### src/rtl/alu_serial_adder_8b_if.sv
// Handshake and result bus of the bit-serial add/subtract stage.
// Optional carry_in signal is present only when ALU_SERIAL_CARRY_IN_EN is defined.
interface alu_serial_adder_8b_if #(
    parameter int WIDTH = 8
);
    // start is sampled on the clock edge and accepted only when busy is low.
    // done is a one-cycle pulse; result and flags stay valid until the next
    // done pulse or reset.
    logic             start;
    logic             op_sub;
    logic [WIDTH-1:0] operand_a;
    logic [WIDTH-1:0] operand_b;
`ifdef ALU_SERIAL_CARRY_IN_EN
    logic             carry_in;
`endif
    logic             busy;
    logic             done;
    logic [WIDTH-1:0] result;
    logic             carry_out;
    logic             zero_flag;
    logic             overflow;

`ifdef ALU_SERIAL_CARRY_IN_EN
    modport master (
        output start, op_sub, operand_a, operand_b, carry_in,
        input  busy, done, result, carry_out, zero_flag, overflow
    );
    modport slave (
        input  start, op_sub, operand_a, operand_b, carry_in,
        output busy, done, result, carry_out, zero_flag, overflow
    );
`else
    modport master (
        output start, op_sub, operand_a, operand_b,
        input  busy, done, result, carry_out, zero_flag, overflow
    );
    modport slave (
        input  start, op_sub, operand_a, operand_b,
        output busy, done, result, carry_out, zero_flag, overflow
    );
`endif
endinterface

### src/rtl/alu_serial_adder_8b.sv
// Bit-serial LSB-first add/subtract with C/Z/V flags and start/done handshake.
// Define ALU_SERIAL_CARRY_IN_EN to add a carry_in input (ADC/SBC semantics).
module alu_half_adder (
    input  logic a,
    input  logic b,
    output logic sum,
    output logic carry
);
    assign sum   = a ^ b;
    assign carry = a & b;
endmodule

module alu_serial_adder_8b #(
    parameter int WIDTH = 8,
    parameter int CNT_W = 4   // 2**CNT_W must exceed WIDTH
) (
    input  logic                 clk,
    input  logic                 rst_n,
    alu_serial_adder_8b_if.slave bus,
    output logic [1:0]           state_dbg
);
    typedef enum logic [1:0] {
        S_IDLE = 2'd0,
        S_RUN  = 2'd1,
        S_DONE = 2'd2
    } state_t;

    state_t state_q, state_d;

    logic [WIDTH-1:0] sh_a_q, sh_b_q, acc_q;
    logic             carry_q;
    logic [CNT_W-1:0] count_q;
    logic [WIDTH-1:0] result_q;
    logic             carry_out_q, zero_q, overflow_q;

    logic             p_bit, g_bit, s_bit, t_bit, c_next;
    logic             last_bit, start_ok, carry_init, c_msb_in;
    logic [WIDTH-1:0] sum_word;

    // Full adder built from two half adders plus an OR.
    alu_half_adder u_ha0 (
        .a     (sh_a_q[0]),
        .b     (sh_b_q[0]),
        .sum   (p_bit),
        .carry (g_bit)
    );

    alu_half_adder u_ha1 (
        .a     (p_bit),
        .b     (carry_q),
        .sum   (s_bit),
        .carry (t_bit)
    );

    assign c_next   = g_bit | t_bit;
    assign last_bit = (count_q == CNT_W'(WIDTH - 1));
    assign start_ok = bus.start && (state_q != S_RUN);
    assign sum_word = {s_bit, acc_q[WIDTH-1:1]};
    // On the last bit the registered carry is the carry into the MSB.
    assign c_msb_in = carry_q;

`ifdef ALU_SERIAL_CARRY_IN_EN
    assign carry_init = bus.carry_in;
`else
    assign carry_init = bus.op_sub;
`endif

    always_ff @(posedge clk or negedge rst_n) begin
        if (!rst_n) begin
            state_q <= S_IDLE;
        end else begin
            state_q <= state_d;
        end
    end

    always_comb begin
        state_d = state_q;
        case (state_q)
            S_IDLE: if (bus.start) state_d = S_RUN;
            S_RUN:  if (last_bit)  state_d = S_DONE;
            S_DONE: state_d = bus.start ? S_RUN : S_IDLE;
            default: state_d = S_IDLE;
        endcase
    end

    // Datapath: capture on accepted start, one bit per edge while running.
    always_ff @(posedge clk or negedge rst_n) begin
        if (!rst_n) begin
            sh_a_q      <= '0;
            sh_b_q      <= '0;
            acc_q       <= '0;
            carry_q     <= 1'b0;
            count_q     <= '0;
            result_q    <= '0;
            carry_out_q <= 1'b0;
            zero_q      <= 1'b0;
            overflow_q  <= 1'b0;
        end else if (start_ok) begin
            sh_a_q  <= bus.operand_a;
            sh_b_q  <= bus.op_sub ? ~bus.operand_b : bus.operand_b;
            acc_q   <= '0;
            carry_q <= carry_init;
            count_q <= '0;
        end else if (state_q == S_RUN) begin
            sh_a_q  <= {1'b0, sh_a_q[WIDTH-1:1]};
            sh_b_q  <= {1'b0, sh_b_q[WIDTH-1:1]};
            acc_q   <= sum_word;
            carry_q <= c_next;
            count_q <= count_q + CNT_W'(1);
            if (last_bit) begin
                result_q    <= sum_word;
                carry_out_q <= c_next;
                overflow_q  <= c_msb_in ^ c_next;
                zero_q      <= (sum_word == '0);
            end
        end
    end

    assign bus.busy      = (state_q == S_RUN);
    assign bus.done      = (state_q == S_DONE);
    assign bus.result    = result_q;
    assign bus.carry_out = carry_out_q;
    assign bus.zero_flag = zero_q;
    assign bus.overflow  = overflow_q;
    assign state_dbg     = state_q;
endmodule
### src/flat_wrapper.sv
// flat-port wrapper written by rule: the top's interface ports become plain ports
module alu_serial_adder_8b_flat 
#(
    parameter int WIDTH = 8,
    parameter int CNT_W = 4                                
)
  (clk, rst_n, state_dbg, bus_start, bus_op_sub, bus_operand_a, bus_operand_b, bus_busy, bus_done, bus_result, bus_carry_out, bus_zero_flag, bus_overflow);
  alu_serial_adder_8b_if #(.WIDTH(WIDTH)) bus_i ();
  input  logic clk;
  input  logic rst_n;
  output logic [1:0] state_dbg;
  input wire logic [$bits(bus_i.start)-1:0] bus_start;
  input wire logic [$bits(bus_i.op_sub)-1:0] bus_op_sub;
  input wire logic [$bits(bus_i.operand_a)-1:0] bus_operand_a;
  input wire logic [$bits(bus_i.operand_b)-1:0] bus_operand_b;
  output wire logic [$bits(bus_i.busy)-1:0] bus_busy;
  output wire logic [$bits(bus_i.done)-1:0] bus_done;
  output wire logic [$bits(bus_i.result)-1:0] bus_result;
  output wire logic [$bits(bus_i.carry_out)-1:0] bus_carry_out;
  output wire logic [$bits(bus_i.zero_flag)-1:0] bus_zero_flag;
  output wire logic [$bits(bus_i.overflow)-1:0] bus_overflow;
  assign bus_i.start = bus_start;
  assign bus_i.op_sub = bus_op_sub;
  assign bus_i.operand_a = bus_operand_a;
  assign bus_i.operand_b = bus_operand_b;
  assign bus_busy = bus_i.busy;
  assign bus_done = bus_i.done;
  assign bus_result = bus_i.result;
  assign bus_carry_out = bus_i.carry_out;
  assign bus_zero_flag = bus_i.zero_flag;
  assign bus_overflow = bus_i.overflow;
  alu_serial_adder_8b #(.WIDTH(WIDTH), .CNT_W(CNT_W)) u_core (.clk(clk), .rst_n(rst_n), .bus(bus_i), .state_dbg(state_dbg));
endmodule
### config.mk
export PLATFORM = asap7
export DESIGN_NAME = alu_serial_adder_8b_flat
export DESIGN_NICKNAME = d
export VERILOG_FILES = /design/src/rtl/alu_serial_adder_8b_if.sv /design/src/rtl/alu_serial_adder_8b.sv /design/src/flat_wrapper.sv
export SDC_FILE = /design/constraint.sdc
export NUM_CORES = 1
export LEC_CHECK = 0
export ABC_AREA = 1
export BUFFER_PORTS_ARGS = -buffer_cell BUFx3_ASAP7_75t_R
export CELL_PAD_IN_SITES_DETAIL_PLACEMENT = 1
export CELL_PAD_IN_SITES_GLOBAL_PLACEMENT = 2
export CORE_UTILIZATION = 25
export CORNER = WC
export DETAILED_ROUTE_END_ITERATION = 10
export HOLD_SLACK_MARGIN = 3.0
export PLACE_DENSITY_LB_ADDON = 0.15
export SLEW_MARGIN = 25
export SYNTH_ARGS = -nofsm -noshare
export SYNTH_HDL_FRONTEND = slang
export SYNTH_HIERARCHICAL = 1
export SYNTH_MINIMUM_KEEP_SIZE = 0
export SYNTH_SLANG_ARGS = --single-unit
### constraint.sdc
# times in ps, capacitances in fF
create_clock -name clk -period 320 [get_ports clk]
set_input_delay 16 -clock clk [delete_from_list [all_inputs] [get_ports clk]]
set_output_delay 16 -clock clk [all_outputs]
set_load 5 [all_outputs]
### asap7_excerpts/config.mk
# Excerpt of asap7/config.mk
# A value set with ?= is a default, which the design's own settings replace.
export DONT_USE_CELLS          = *x1p*_ASAP7* *xp*_ASAP7*
export DONT_USE_CELLS          += SDF* ICG*
export IO_PLACER_H             ?= M4
export IO_PLACER_V             ?= M5
export PLACE_DENSITY ?= 0.60
export MIN_ROUTING_LAYER       ?= M2
export MIN_CLK_ROUTING_LAYER   ?= M4
export MAX_ROUTING_LAYER       ?= M7
### asap7_excerpts/tech.lef
# Excerpt of asap7/lef/asap7_tech_1x_201209.lef
LAYER M2
  TYPE ROUTING ;
  DIRECTION HORIZONTAL ;
  WIDTH 0.018 ;
  PITCH 0.045 0.036 ;
END M2
LAYER M3
  TYPE ROUTING ;
  DIRECTION VERTICAL ;
  PITCH 0.036 ;
  WIDTH 0.018 ;
END M3
LAYER M4
  TYPE ROUTING ;
  DIRECTION HORIZONTAL ;
  PITCH 0.048 ;
  WIDTH 0.024 ;
END M4
LAYER M5
  TYPE ROUTING ;
  DIRECTION VERTICAL ;
  PITCH 0.048 ;
  WIDTH 0.024 ;
END M5
LAYER M6
  TYPE ROUTING ;
  DIRECTION HORIZONTAL ;
  PITCH 0.064 ;
  WIDTH 0.032 ;
END M6
LAYER M7
  TYPE ROUTING ;
  DIRECTION VERTICAL ;
  PITCH 0.064 ;
  WIDTH 0.032 ;
  TYPE ROUTING ;
  DIRECTION VERTICAL ;
END M7
# Excerpt of asap7/lef/asap7sc7p5t_28_R_1x_220121a.lef
SITE asap7sc7p5t
  CLASS CORE ;
  SIZE 0.054 BY 0.270 ;
END asap7sc7p5t
### asap7_excerpts/setRC.tcl
# Excerpt of asap7/setRC.tcl
# kohm/um and fF/um, for estimates until the routed wires are extracted.
set_layer_rc -layer M2 -resistance 4.62311E-02 -capacitance 1.84542E-01
set_layer_rc -layer M3 -resistance 3.63251E-02 -capacitance 1.53955E-01
set_layer_rc -layer M4 -resistance 2.03083E-02 -capacitance 1.89434E-01
set_layer_rc -layer M5 -resistance 1.93005E-02 -capacitance 1.71593E-01
set_layer_rc -layer M6 -resistance 1.18619E-02 -capacitance 1.76146E-01
set_layer_rc -layer M7 -resistance 1.25311E-02 -capacitance 1.47030E-01
set_wire_rc -signal -resistance 3.23151E-02 -capacitance 1.73323E-01
set_wire_rc -clock -resistance 5.13971E-02 -capacitance 1.44549E-01
### asap7_excerpts/cells.lib
/* Parts of the Liberty data used for synthesis and timing (excerpt, values as in the source). It
   holds, for a selection of cell families, the type with the most total area after synthesis of run
   1. Some cells of the worst setup path after synthesis of run 1 are included. Delay tables are
   given for some arcs of that path. The other tables are samples, cut to their first index points.
   All files have the units and conditions of the first. Everything else is left out. */
/* asap7/lib/NLDM/asap7sc7p5t_INVBUF_RVT_SS_nldm_220122.lib.gz */
library (asap7sc7p5t_INVBUF_RVT_SS_nldm_211120) {
  delay_model : table_lookup;
  capacitive_load_unit (1,ff);
  leakage_power_unit : "1pW";
  time_unit : "1ps";
  voltage_unit : "1V";
  nom_temperature : 100;
  nom_voltage : 0.63;
  operating_conditions (PVT_0P63V_100C) {
    process : 1;
    temperature : 100;
    voltage : 0.63;
  }
  cell (INVx1_ASAP7_75t_R) {
    area : 0.04374;
    leakage_power () {
      value : 707.158;
    }
    pin (Y) {
      direction : output;
      function : "!A";
    }
    pin (A) {
      direction : input;
      capacitance : 0.578766;
    }
  }
}
/* asap7/lib/NLDM/asap7sc7p5t_OA_RVT_SS_nldm_211120.lib.gz */
library (asap7sc7p5t_OA_RVT_SS_nldm_211120) {
  cell (OAI21x1_ASAP7_75t_R) {
    area : 0.11664;
    leakage_power () {
      value : 1909.21;
    }
    pin (Y) {
      direction : output;
      function : "(!A1 * !A2) + (!B)";
    }
    pin (A1) {
      direction : input;
      capacitance : 1.02824;
    }
    pin (A2) {
      direction : input;
      capacitance : 0.874367;
    }
    pin (B) {
      direction : input;
      capacitance : 1.16756;
    }
  }
}
/* asap7/lib/NLDM/asap7sc7p5t_SEQ_RVT_SS_nldm_220123.lib */
library (asap7sc7p5t_SEQ_RVT_SS_nldm_220123) {
  lu_table_template (delay_template_7x7) {
    variable_1 : input_net_transition;
    variable_2 : total_output_net_capacitance;
  }
  power_lut_template (passive_power_template_7x1) {
    variable_1 : input_transition_time;
  }
  cell (DFFASRHQNx1_ASAP7_75t_R) {
    area : 0.37908;
    leakage_power () {
      value : 4004.39;
    }
    pin (QN) {
      direction : output;
      function : "IQN";
      timing () {
        related_pin : "CLK";
        timing_sense : non_unate;
        timing_type : rising_edge;
        cell_fall (delay_template_7x7) {
          index_1 ("5, 10, 20, 40, 80, 160, 320");
          index_2 ("0.72, 1.44, 2.88, 5.76, 11.52, 23.04, 46.08");
          values ( \
            "80.3453, 89.6984, 103.894, 124.444, 157.11, 215.258, 327.35", \
            "82.1774, 91.5516, 105.75, 126.286, 158.988, 217.08, 329.112", \
            "85.879, 95.2297, 109.433, 129.978, 162.66, 220.817, 332.963", \
            "92.7843, 102.134, 116.347, 136.878, 169.595, 227.733, 339.94", \
            "103.8, 113.186, 127.4, 147.952, 180.674, 238.76, 350.848", \
            "119.48, 128.851, 143.06, 163.615, 196.357, 254.443, 366.515", \
            "141.763, 151.05, 165.217, 185.76, 218.484, 276.574, 388.898" \
          );
        }
      }
    }
    pin (CLK) {
      direction : input;
      capacitance : 0.433982;
      internal_power () {
        when : "(!D * !RESETN * !SETN * !QN)";
        rise_power (passive_power_template_7x1) {
          index_1 ("5, 10, 20");
          values ( \
            "0.212268, 0.210696, 0.208206" \
          );
        }
      }
    }
    pin (D) {
      direction : input;
      capacitance : 0.527811;
    }
    pin (RESETN) {
      direction : input;
      capacitance : 0.704025;
    }
    pin (SETN) {
      direction : input;
      capacitance : 1.02641;
    }
    ff (IQN,IQNN) {
      clear : "!SETN";
      clocked_on : "CLK";
      next_state : "!D";
      preset : "!RESETN";
    }
  }
}
/* asap7/lib/NLDM/asap7sc7p5t_SIMPLE_RVT_SS_nldm_211120.lib.gz */
library (asap7sc7p5t_SIMPLE_RVT_SS_nldm_211120) {
  lu_table_template (delay_template_7x7_x1) {
    variable_1 : input_net_transition;
    variable_2 : total_output_net_capacitance;
  }
  power_lut_template (power_template_7x7_x1) {
    variable_1 : input_transition_time;
    variable_2 : total_output_net_capacitance;
  }
  cell (NAND2x1_ASAP7_75t_R) {
    area : 0.08748;
    leakage_power () {
      value : 1019.9;
    }
    pin (Y) {
      direction : output;
      function : "(!A) + (!B)";
      internal_power () {
        related_pin : "B";
        rise_power (power_template_7x7_x1) {
          index_1 ("5, 10");
          index_2 ("0.72, 1.44");
          values ( \
            "0.154834, 0.159677", \
            "0.148475, 0.154539" \
          );
        }
      }
    }
    pin (A) {
      direction : input;
      capacitance : 0.924899;
    }
    pin (B) {
      direction : input;
      capacitance : 0.924444;
    }
  }
  cell (NOR2x2_ASAP7_75t_R) {
    area : 0.1458;
    pin (Y) {
      direction : output;
      function : "(!A * !B)";
      timing () {
        related_pin : "B";
        timing_sense : negative_unate;
        timing_type : combinational;
        cell_fall (delay_template_7x7_x1) {
          index_1 ("5, 10, 20, 40, 80, 160, 320");
          index_2 ("1.44, 2.88, 5.76, 11.52, 23.04, 46.08, 92.16");
          values ( \
            "10.3059, 13.9895, 21.1008, 35.1225, 63.0514, 118.84, 230.519", \
            "12.0117, 15.7406, 22.9417, 36.9486, 64.8714, 120.69, 232.24", \
            "15.6109, 19.4243, 26.5561, 40.7421, 68.6444, 124.404, 235.833", \
            "20.764, 25.9905, 34.0992, 48.1849, 76.2921, 132.044, 243.336", \
            "28.0662, 35.3628, 46.5631, 63.4651, 91.5749, 147.092, 258.34", \
            "38.5984, 48.7032, 64.3616, 87.7314, 122.444, 178.716, 288.761", \
            "54.1154, 67.5355, 89.3344, 121.215, 169.709, 239.811, 352.845" \
          );
        }
      }
    }
    pin (A) {
      direction : input;
      capacitance : 1.81013;
    }
    pin (B) {
      direction : input;
      capacitance : 1.92722;
    }
  }
  cell (XOR2x2_ASAP7_75t_R) {
    area : 0.16038;
    leakage_power () {
      value : 3291.53;
    }
    pin (Y) {
      direction : output;
      function : "(A * !B) + (!A * B)";
    }
    pin (A) {
      direction : input;
      capacitance : 0.847255;
    }
    pin (B) {
      direction : input;
      capacitance : 0.901156;
    }
  }
}
After elaboration in Yosys (flattened, before gate mapping)
Cells that the tools add are included.
W data, S select, Z words.
- register bits: 42
- bits in latches: 0
- memory bits (writable): 0
- bits in read-only memories: 0
- input bits: 20
- output and inout port bits: 15
- logic and storage cells: 46
- memories: 0
- $add $sub $neg: 1
- multipliers: 0
- div/mod/pow operators: 0
- order comparisons: 0
- equal/unequal tests: 6
- shifts and indexed selects: 0
- multiplexer cells: 15
- bitwise logic cells: 8
- reduce and logical (&&, ||, !) cells: 6
- operators with widths (cell ; number):
    $mux W8 ; 7
    $logic_not A8 Y1 ; 1
    $mux W4 ; 2
    $not A8 Y8 ; 1
    $pmux W2 S3 ; 1
    $add A4 B1 Y4 const B ; 1
    $eq A4 B3 Y1 const B ; 1
    $mux W2 ; 2
    $ne A2 B1 Y1 const B ; 2
    $mux W1 ; 3
    $reduce_and A3 Y1 ; 1
    $xor A1 B1 Y1 ; 3
    $and A1 B1 Y1 ; 2
    $eq A2 B1 Y1 const B ; 1
    $eq A2 B2 Y1 const B ; 1
    $logic_not A2 Y1 ; 1
    $ne A2 B2 Y1 const B ; 1
    $reduce_and A2 Y1 ; 1
    $reduce_bool A2 Y1 ; 1
    $logic_and A1 B1 Y1 ; 1
    $not A1 Y1 ; 1
    $or A1 B1 Y1 ; 1

Depth between registers and ports, before layout
Gate-level depths: netlist of run 1.
- word-level depth: 5
- mapped depth: 8

By module
Netlist of run 1, hierarchy kept.
- by module, submodules not included (module ; times used ; cells an instance ; area an instance (um^2)):
    alu_serial_adder_8b ; 1 ; 215 ; 32.324
    alu_half_adder ; 2 ; 2 ; 0.262

Least setup slack after synthesis of run 1
Ideal clock, no wire load.
- path kind: register to register
- start: reg u_core.state_q[1], in the netlist u_core/state_dbg[1]
- end: reg u_core.result_q[3], in the netlist u_core/bus.result[3]
- setup time: 39.1 ps
- arrival: 314.9 ps
- required time: 280.9 ps
- path slack: -34.0 ps
- cell stages (with the launch flop): 7
- path buffers: 1
- clock period less this slack: 354.0 ps
- cells stage by stage: DFFASRHQNx1 > INVx3 > NOR2x2 > INVx4 > BUFx6f > OAI21x1 > OAI21x1
- longest elaborated chain between the ends: 4
- elaborated cells between the ends (all ways): 5
- classes of those cells: 2 x eq/ne; 1 x bitwise; 2 x reduce/logical
- RTL lines (what ; RTL line ; text):
    start, declared ; alu_serial_adder_8b.sv:28 ; state_t state_q, state_d;
    start signal, assigned ; alu_serial_adder_8b.sv:72 ; state_q <= state_d;
    $ne A2 B1 Y1 ; alu_serial_adder_8b.sv:57 ; assign start_ok = bus.start && (state_q != S_RUN);
    $logic_and A1 B1 Y1 ; alu_serial_adder_8b.sv:57 ;
    $not A1 Y1 (no source line) ; - ;
    $reduce_and A3 Y1 (no source line) * ; - ;
    end signal, assigned ; alu_serial_adder_8b.sv:111 ; result_q <= sum_word;
    end, declared ; alu_serial_adder_8b.sv:33 ; logic [WIDTH-1:0] result_q;
Every way passes the cells marked *; elsewhere a longest branch is shown, timed or not.
A chain may end at the register's enable or synchronous reset.

Worst setup path in the final report of run 1
- start: reg u_core.state_q[1], in the netlist u_core/state_dbg[1]
- end: out bus_busy
- longest elaborated chain between the ends: 1
- RTL lines (what ; RTL line ; text):
    $eq A2 B1 Y1 ; alu_serial_adder_8b.sv:119 ; assign bus.busy = (state_q == S_RUN);
    end, declared ; flat_wrapper.sv:16 ; output wire logic [$bits(bus_i.busy)-1:0] bus_busy;
Every way passes these cells.

Cells and area after synthesis of run 1, for the excerpt's cell types
- cells by type (library cell ; number ; total area (um^2)):
    DFFASRHQNx1 ; 41 ; 15.542
    NAND2x1 ; 46 ; 4.024
    OAI21x1 ; 25 ; 2.916
    INVx1 ; 40 ; 1.750
    XOR2x2 ; 9 ; 1.443
    NOR2x2 ; 1 ; 0.146
    types not in the excerpt (19) ; 57 ; 7.028
    all cells ; 219 ; 32.849

Slew, load and delay along the worst setup path after synthesis of run 1
Ideal clock, no wire load.
- path kind: register to register
- clock arrival at the launching flip-flop: 0.0 ps
- arc by arc (library cell ; pins ; edge in and out ; input slew (ps) ; load (fF) ; arc delay (ps) ; arrival at the output (ps)):
    DFFASRHQNx1 ; CLK->QN ; rise->fall ; 0.0 ; 4.64 ; 114.6 ; 114.6
    INVx3 ; A->Y ; fall->rise ; 76.5 ; 6.93 ; 42.9 ; 157.5
    NOR2x2 ; B->Y ; rise->fall ; 52.3 ; 11.26 ; 52.2 ; 209.7
    INVx4 ; A->Y ; fall->rise ; 73.3 ; 4.71 ; 30.1 ; 239.8
    BUFx6f ; A->Y ; rise->rise ; 36.5 ; 10.48 ; 40.8 ; 280.6
    OAI21x1 ; A1->Y ; rise->fall ; 31.2 ; 1.17 ; 18.8 ; 299.4
    OAI21x1 ; B->Y ; fall->rise ; 36.2 ; 0.53 ; 15.5 ; 314.9
- arrival: 314.9 ps
- required time: 280.9 ps
- path slack: -34.0 ps

==> impl_metrics.json, run 1 <==
{
  "vias": 2201,
  "slowest_stage": "DFFASRHQNx1",
  "ios": 35,
  "pre_cts_ws_ps": -7.16,
  "startpoint_type": "flip-flop",
  "end_kind": "primary output",
  "port_buffers": 34,
  "gp_congestion": 0.491,
  "fill_cells": 772,
  "highest_layer": "M5",
  "synthTopCellsByArea": "DFFASRHQNx1 47%, NAND2x1 12%, OAI21x1 8.9%",
  "synthCells": 219,
  "hp-start": "bus_operand_a[4]",
  "routed_wl_um": 667,
  "slowest_delay_ps": 100,
  "synth.ff_latch_count": 41,
  "vias_per_cell": 5.04,
  "hp-class": "input pin to flip-flop",
  "rrSetupSlack_ps": -11,
  "yosysSeqAreaShare_pct": 47.3,
  "insertion_delay_ps": 81,
  "yosys.area_share.xor_xnor_pct": 5.46,
  "async_flop_share_pct": 100,
  "ff2ff_path_depth": 7,
  "area_growth_pct": 40.7,
  "stdcell_count": 437,
  "rsz0062_at_grt": "true",
  "synthTopCellsByCount": "46 x NAND2x1, 41 x DFFASRHQNx1, 40 x INVx1",
  "required_ps": 304,
  "slew_headroom_pct": 64.4,
  "drtIter0Drc": 25,
  "die_h_um": 13.5,
  "cpMostUsedCell": "BUFx6f",
  "numCtsBuffers": 5,
  "wl_per_cell_um": 1.53,
  "initial_core_util_pct": 25.4,
  "ff_latch_area_um2": 15.5,
  "crit_family": "buffers and inverters",
  "max_cap_violations": 0,
  "path_buf_inv": 4,
  "clk_pin_slew_ps": 37,
  "cts_buffer_depth": 2,
  "nets": 372,
  "synth_top_area_share_pct": 47.3,
  "crit-reg2reg-capture": "u_core/c_msb_in",
  "m4_length_um": 32,
  "postLayoutSetupSlackWorst_ps": -15.9,
  "hold_viol": 0,
  "wl_m2_um": 287,
  "endpoint": "bus_busy",
  "status": "finished with violations",
  "synth_most_common_cell": "NAND2x1",
  "route.detailed.drc": 0,
  "peakVddDrop_mv": 2.67,
  "synth-adder-area-share_pct": 0,
  "rows": 42,
  "dp_hpwl_um": 444,
  "synth_comb_area_leader": "simple AND/OR/NAND/NOR gates",
  "skew_ps": 4.71,
  "path_class": "flip-flop to primary output",
  "grt_overflow_total": 0,
  "multi_input_area_um2": 14.9,
  "die_w_um": 13.5,
  "cts_tree": "done",
  "drive_above_1_share_pct": 39.4,
  "ys.flop_type": "DFFASRHQNx1",
  "syn-cell-area_um2": 32.8,
  "wl_m3_um": 332,
  "critPathLaunch": "u_core/state_dbg[1]",
  "cts-root-buf": "BUFx4",
  "coreArea_um2": 129,
  "setup_tns_ps": -41.3,
  "crit_chain": "BUFx3 > INVx3 > NOR2x2 > BUFx6f > BUFx6f",
  "p_per_area_nw_per_um2": 13700,
  "synth_compound_area_share_pct": 17.8,
  "slew_viol_final": 0,
  "critPathMaxFanout": 4,
  "grt_pass1_vias": 2242,
  "firstDrtPassIters": 3,
  "yosys_warnings": 35,
  "arrival_ps": 320,
  "r2r_start": "u_core/state_dbg[1]",
  "yosys.area_share.simple_pct": 20.4,
  "whs_ps": 6.38,
  "grtUsageTotal_pct": 4.81,
  "grt_max_degree": 42,
  "postLayoutCoreUtil_pct": 35.8,
  "max_slew.worst_pin.slew_ps": 114,
  "p_leak_nw": 464,
  "synth_area_leader_cell": "DFFASRHQNx1",
  "dieArea_um2": 181,
  "synth_cell_types": 25,
  "cts.sinks": 41,
  "cts_max_level": 2,
  "drtAntennaViolNets": 0,
  "n_antenna_cell": 0,
  "max_freq_mhz": 2980,
  "period_share_pct": 105,
  "violations": "setup timing",
  "setup_viol": 9,
  "syn_avg_cell_area_um2": 0.150,
  "finalCriticalPeriod_ps": 336,
  "crit_cells": 5,
  "placed_cells": 383,
  "grt_pass1_wl_mm": 1.09
}
==> worst min-delay path: cells and delay by family <==
family	cells	cell delay, ps
buffers and inverters	3	75
AND/OR/NAND/NOR	2	24
==> per-layer routing <==
layer	up-vias	global-route usage [%]
M1	897	-
M2	1219	10.6
M3	69	9.93
M4	16	1.66
M5	0	1.21
M6	0	0
M7	-	0
==> layout by cell type (no fill, tap or decap) <==
cell type    netlist  routed
AO22x1             5       5
AOI22x1            7       7
NAND2x2            0       8
AOI21x1            3       3
DFFASRHQNx1       41      41
AND2x2             4       4
XOR2x2             9       9
AO21x1             1       1
TIEHIx1            1      41
NOR2x1             7       5
OAI21x1           25      25
BUFx5              0       1
NAND3x1            8       8
BUFx2              3      42
XOR2x1             2       2
NAND2x1           46      38
INVx3              2       1
BUFx3              1      40
INVx2              0       5
INVx4              1       2
BUFx4f             4       1
OA21x2             1       1
NAND3x2            1       1
BUFx10             0       1
BUFx6f             1      13
NOR2x2             1       3
INVx1             40      35
OAI22x1            3       3
BUFx4              0       5
AO22x2             2       2
==> metrics by stage <==
step	instance area, um^2	total power, mW
after floorplan	35.3	0.471
after global placement	41.1	0.541
after detailed placement	41.1	0.542
after CTS	45.2	0.634
after global routing	46.2	0.666
final	46.2	0.635
==> report_power, final <==
group / internal, mW / switching [mW] / total [mW]
clock: 0.0292 / 0.0382 / 0.0674
combinational: 0.157 / 0.210 / 0.367
sequential: 0.172 / 0.0280 / 0.200
==> flip-flops by register name, summed over array words and instances, names as in the netlist <==
signal	cells
u_core/acc_q	7
u_core/bus.zero_flag	1
u_core/sh_a_q	8
u_core/bus.overflow	1
u_core/sh_b_q	8
u_core/bus.result	8
u_core/count_q	4
u_core/c_msb_in	1
u_core/bus.carry_out	1
u_core/state_dbg	2
==> worst min-delay path by stage <==
stage                            end  slack (ps)  cells past startpoint
global route        u_core/sh_a_q[4]           5                      5
CTS                 u_core/sh_a_q[4]           5                      5
finish              u_core/sh_a_q[4]           6                      5
global placement    u_core/sh_a_q[5]          45                      3
floorplan            u_core/acc_q[1]         -12                      0
detailed placement  u_core/sh_a_q[4]          46                      3
==> what timing repair did <==
item | 4_1_cts | 5_1_grt
endpoints found under the setup margin | 24 | 32
setup buffers | 6 | 8
gates cloned | 2 | 1
hold endpoints to repair | 59 | 0
pin swaps | 6 | 8
hold buffers | 30 | 0
==> kinds of logic after synthesis <==
logic type,count (synthesis)
other,1
and+or+nand+nor,67
buffers and inverters,52
xor gates and xnor gates,11
AOI/OAI and AO/OA,47
DFF,41
==> cell type report <==
type	instances	area share, %
Clock buffer	8	1.58
Inverter	43	4.48
Multi-Input combinational cell	125	32.3
Sequential cell	41	33.6
Tap cell	84	5.30
Tie cell	41	3.88
Timing Repair Buffer	95	18.8
(Power assumes the default switching activity.)
==> inputs of run 2 (changes only) <==
GPL_ROUTABILITY_DRIVEN = 1   (was default)
clock period = 430 ps   (was 320 ps; I/O delays follow)
==> run 2 against run 1 <==
Effect of this change:
- the flow now finishes without violations
- cell count shrank 6.2%
- utilization shrank 2.6 points
- critical path depth shrank 1
- routed wire length shrank 8.8%
- global-route usage shrank 0.32 points
- first-iteration DRC count grew 130%
- count of clock-buffer cells in the layout is the same
==> impl_metrics.json, run 2 (synthesis results as in run 1) <==
{
  "postCtsSetupRepairBufs": 0,
  "dieArea_um2": 181,
  "gp_congestion": 0.491,
  "slowest_stage": "DFFASRHQNx1",
  "numCtsBuffers": 5,
  "rows": 42,
  "clk_pin_slew_ps": 37,
  "startpoint_type": "flip-flop",
  "firstDrtPassIters": 2,
  "drtIter0Drc": 58,
  "cpMostUsedCell": "BUFx3",
  "slowest_delay_ps": 124,
  "r2r_start": "u_core/state_dbg[0]",
  "finalInstanceArea_um2": 42.8,
  "finalCriticalPeriod_ps": 412,
  "routed_wl_um": 608,
  "layout_common_cells": "46 x NAND2x1, 41 x DFFASRHQNx1, 41 x TIEHIx1, 40 x INVx1, 36 x BUFx3",
  "crit_chain": "INVx3 > NOR2x2 > BUFx3 > BUFx3",
  "nets": 345,
  "path_buf_inv": 3,
  "ff2ff_path_depth": 5,
  "vias_per_cell": 5.11,
  "cts-root-buf": "BUFx4",
  "period_share_pct": 95.9,
  "setup_tns_ps": 0,
  "slew_viol_final": 0,
  "area_growth_pct": 30.3,
  "drtAntennaViolNets": 0,
  "vias": 2097,
  "arrival_ps": 391,
  "crit_family": "buffers and inverters",
  "port_buffers": 34,
  "ios": 35,
  "cts_hold_buf": 29,
  "cts_buffer_depth": 2,
  "hold_viol": 0,
  "wl_per_cell_um": 1.48,
  "status": "complete, no violations",
  "coreArea_um2": 129,
  "initial_core_util_pct": 25.4,
  "grt_max_degree": 42,
  "required_ps": 409,
  "grt_overflow_total": 0,
  "drive_above_1_share_pct": 29.8,
  "setup_viol": 0,
  "path_class": "flip-flop to primary output",
  "skew_ps": 5.34,
  "cts_max_level": 2,
  "place_area_um2": 39.5,
  "placed_cells": 373,
  "grtUsageTotal_pct": 4.49,
  "crit-reg2reg-capture": "u_core/sh_a_q[3]",
  "p_per_area_nw_per_um2": 10300,
  "peakVddDrop_mv": 1.99,
  "hp-class": "input pin to asynchronous set/reset pin",
  "n_antenna_cell": 0,
  "dp_hpwl_um": 423,
  "grt_pass1_wl_mm": 1.03,
  "cts_tree": "done",
  "grt_pass1_vias": 2187,
  "insertion_delay_ps": 81,
  "final_common_cell": "NAND2x1",
  "route.detailed.drc": 0,
  "die_h_um": 13.5,
  "stdcell_count": 410,
  "slew_headroom_pct": 58.9,
  "rsz0062_at_grt": "false",
  "fill_cells": 744,
  "die_w_um": 13.5,
  "end_kind": "primary output",
  "max_cap_violations": 0,
  "critPathMaxFanout": 14,
  "postLayoutCoreUtil_pct": 33.1,
  "max_slew.worst_pin.slew_ps": 132,
  "whs_ps": 4.90,
  "p_leak_nw": 384,
  "rrSetupSlack_ps": 65,
  "cts.sinks": 41,
  "max_freq_mhz": 2420
}
## run 2: report_power, final
| group | leakage, nW | switching, mW | total (mW) | internal (mW) |
|---|---|---|---|---|
| clock | 19.1 | 0.0289 | 0.0652 | 0.0362 |
| combinational | 278 | 0.141 | 0.226 | 0.0850 |
| sequential | 86.3 | 0.0219 | 0.151 | 0.129 |
| total | 384 | 0.192 | 0.442 | 0.250 |
## run 2: metal layers
metal  wire length, um  part of all wire, %  GRT usage (%)  vias to the layer above
M1                   -                    -              -                      843
M2                 253                   42           9.48                     1180
M3                 310                   51           9.61                       58
M4                  28                  4.6           1.44                       16
M5                  16                  2.6           1.21                        0
M6                   0                    0              0                        0
M7                   0                    0              0                        -
## run 2: area by class of cell
type                       count  area [um^2]  share of cell area, %
timing repair buffer          68         5.60                   13.1
sequential                    41         15.5                   36.3
clock buffer                   8         1.06                   2.49
tap                           84         2.45                   5.72
inverter                      43         1.98                   4.63
multi-input combinational    125         14.4                   33.6
tie                           41         1.79                   4.19
## run 2: worst min-delay path, delay by kind of cell
family / cells / cell delay, ps
buffers and inverters: 4 / 114
## run 2: how the worst max path moves through the flow
stage | start | to | slack, ps | cells after the start
5_1_grt | u_core/state_dbg[1] | bus_busy | 0.1 | 4
6_report | u_core/state_dbg[1] | bus_busy | 18 | 4
4_1_cts | u_core/state_dbg[1] | bus_busy | 11 | 4
3_5_place_dp | u_core/state_dbg[0] | u_core/sh_a_q[4] | 68 | 5
2_1_floorplan | u_core/state_dbg[1] | u_core/bus.result[3] | 76 | 6
3_3_place_gp | u_core/state_dbg[1] | u_core/count_q[3] | 69 | 5
## run 2: per-stage QoR
| step | power [mW] | setup WS, ps |
|---|---|---|
| floorplan | 0.342 | 76.0 |
| global route | 0.464 | 0.103 |
| global placement | 0.380 | 68.6 |
| finish | 0.442 | 17.6 |
| CTS | 0.449 | 10.6 |
| detailed placement | 0.380 | 68.2 |
==> inputs of run 3 (changes only) <==
CTS_CLUSTER_DIAMETER = 10   (was default)
clock period = 370 ps   (was 430 ps; I/O delays follow)
==> run 3 against run 2 <==
Effect of this change:
- count of clock-buffer cells in the layout is the same
- routed wire length shrank 0.33%
- worst hold slack gained 5.5 ps
- clock skew shrank 0.69 ps
- sequential share of layout area shrank 0.44 points
- sequential cell count is the same
- cell count grew 0.98%
- clock power grew 16%
- first-iteration DRC count shrank 78%
- critical endpoint is now u_core/sh_a_q[0]
==> impl_metrics.json, run 3 (synthesis results as in run 1) <==
{
  "numCtsBuffers": 5,
  "m4_length_um": 24,
  "insertion_delay_ps": 82,
  "period_share_pct": 91.6,
  "setup_viol": 0,
  "grt_overflow_total": 0,
  "vias": 2083,
  "final_common_cell": "NAND2x1",
  "path_class": "flip-flop to flip-flop",
  "cts_buffer_depth": 2,
  "rows": 42,
  "wl_m2_um": 272,
  "slew_viol_final": 0,
  "route.detailed.drc": 0,
  "drtAntennaViolNets": 0,
  "routed_wl_um": 606,
  "wl_m3_um": 291,
  "dp_hpwl_um": 428,
  "firstDrtPassIters": 2,
  "cts-root-buf": "BUFx4",
  "cts_max_level": 2,
  "rsz0062_at_grt": "false",
  "port_buffers": 34,
  "arrival_ps": 390,
  "postLayoutCoreUtil_pct": 33.5,
  "n_antenna_cell": 0,
  "cts.sinks": 41,
  "hold_viol": 0,
  "layout_common_cells": "46 x NAND2x1, 41 x DFFASRHQNx1, 41 x TIEHIx1, 40 x INVx1, 34 x BUFx3",
  "grt_pass1_wl_mm": 1.02,
  "hp-class": "input pin to flip-flop",
  "fill_cells": 755,
  "startpoint_type": "flip-flop",
  "gp_congestion": 0.489,
  "area_growth_pct": 31.9,
  "p_per_area_nw_per_um2": 12000,
  "die_w_um": 13.5,
  "status": "complete, no violations",
  "max_freq_mhz": 2950,
  "critPathMaxFanout": 23,
  "grt_max_degree": 42,
  "grt_pass1_vias": 2153,
  "postLayoutSetupSlackWorst_ps": 31.0,
  "slowest_stage": "DFFASRHQNx1",
  "dieArea_um2": 181,
  "whs_ps": 10.4,
  "drtIter0Drc": 13,
  "slew_headroom_pct": 60.8,
  "cts_tree": "done",
  "initial_core_util_pct": 25.4,
  "skew_ps": 4.65,
  "min_path_cells": 4,
  "ff_latch_area_um2": 15.5,
  "nets": 349,
  "max_slew.worst_pin.slew_ps": 126,
  "finalCriticalPeriod_ps": 339,
  "ios": 35,
  "max_cap_violations": 0,
  "required_ps": 421,
  "slowest_delay_ps": 105,
  "end_kind": "flip-flop",
  "peakVddDrop_mv": 2.06,
  "pre_cts_ws_ps": 35.7,
  "grtUsageTotal_pct": 4.47,
  "crit_chain": "BUFx2 > INVx3 > AOI21x1 > BUFx5 > NAND2x1 > NAND3x1",
  "ff2ff_path_depth": 6,
  "coreArea_um2": 129,
  "setup_tns_ps": 0,
  "die_h_um": 13.5,
  "drive_above_1_share_pct": 30.6,
  "vias_per_cell": 5.03,
  "wl_per_cell_um": 1.46,
  "clk_pin_slew_ps": 36,
  "p_leak_nw": 397,
  "multi_input_area_um2": 14.4
}
==> run 3: cell count changes in the layout (fill, tap and decap cells not counted), sizes merged <==
cell,change
BUF,+4
==> run 3: cell type report <==
type | instances | area share, %
clock buffers | 8 | 2.46
inverters | 43 | 4.58
multi-input cells | 125 | 33.2
flip-flops and latches | 41 | 35.9
well taps | 84 | 5.65
tie cells | 41 | 4.14
repair buffers | 72 | 14.1
==> run 3: report_power, final <==
group / internal, mW / switching [mW] / leakage (nW) / total (mW)
Sequential: 0.149 / 0.0245 / 86.3 / 0.174
Combinational: 0.105 / 0.166 / 292 / 0.271
Clock: 0.0421 / 0.0335 / 19.1 / 0.0756
==> run 3: final timing paths <==
check	start	endpoint	slack, ps
setup / recovery	u_core/state_dbg[0]	u_core/sh_a_q[0]	31
hold / removal	bus_operand_a[7]	u_core/sh_a_q[7]	10
setup reg to reg	u_core/state_dbg[0]	u_core/sh_a_q[0]	31
hold reg to reg	u_core/count_q[3]	u_core/count_q[3]	83
max in group asynchronous	rst_n	u_core/sh_b_q[5]	304
min in group asynchronous	rst_n	u_core/bus.result[2]	26
==> run 3: critical path, delay by kind of cell (launching register included) <==
family / cells / cell delay (ps)
flops: 1 / 105
buf+inv: 3 / 123
compound gates: 1 / 22
simple gates: 2 / 55
==> run 3: metrics by stage <==
step	area, um^2	total power, mW	instances
4_1_cts	43.4	0.530	415
3_5_place_dp	40.0	0.449	376
2_1_floorplan	34.6	0.397	259
6_report	43.3	0.521	414
5_1_grt	43.3	0.546	414
3_3_place_gp	40.0	0.449	376
==> run 3: metal layers <==
metal,vias up,GRT usage (%),part of all wire (%)
M1,851,-,-
M2,1167,9.70,45
M3,47,8.91,48
M4,18,1.64,4.0
M5,0,1.55,3.0
M6,0,0,0
M7,-,0,0
==> run 3: timing repair <==
item                       4_1_cts  5_1_grt
hold buffers                    30        0
hold endpoints to repair        63        0
setup endpoints to repair        1        1
setup buffers                    1        0
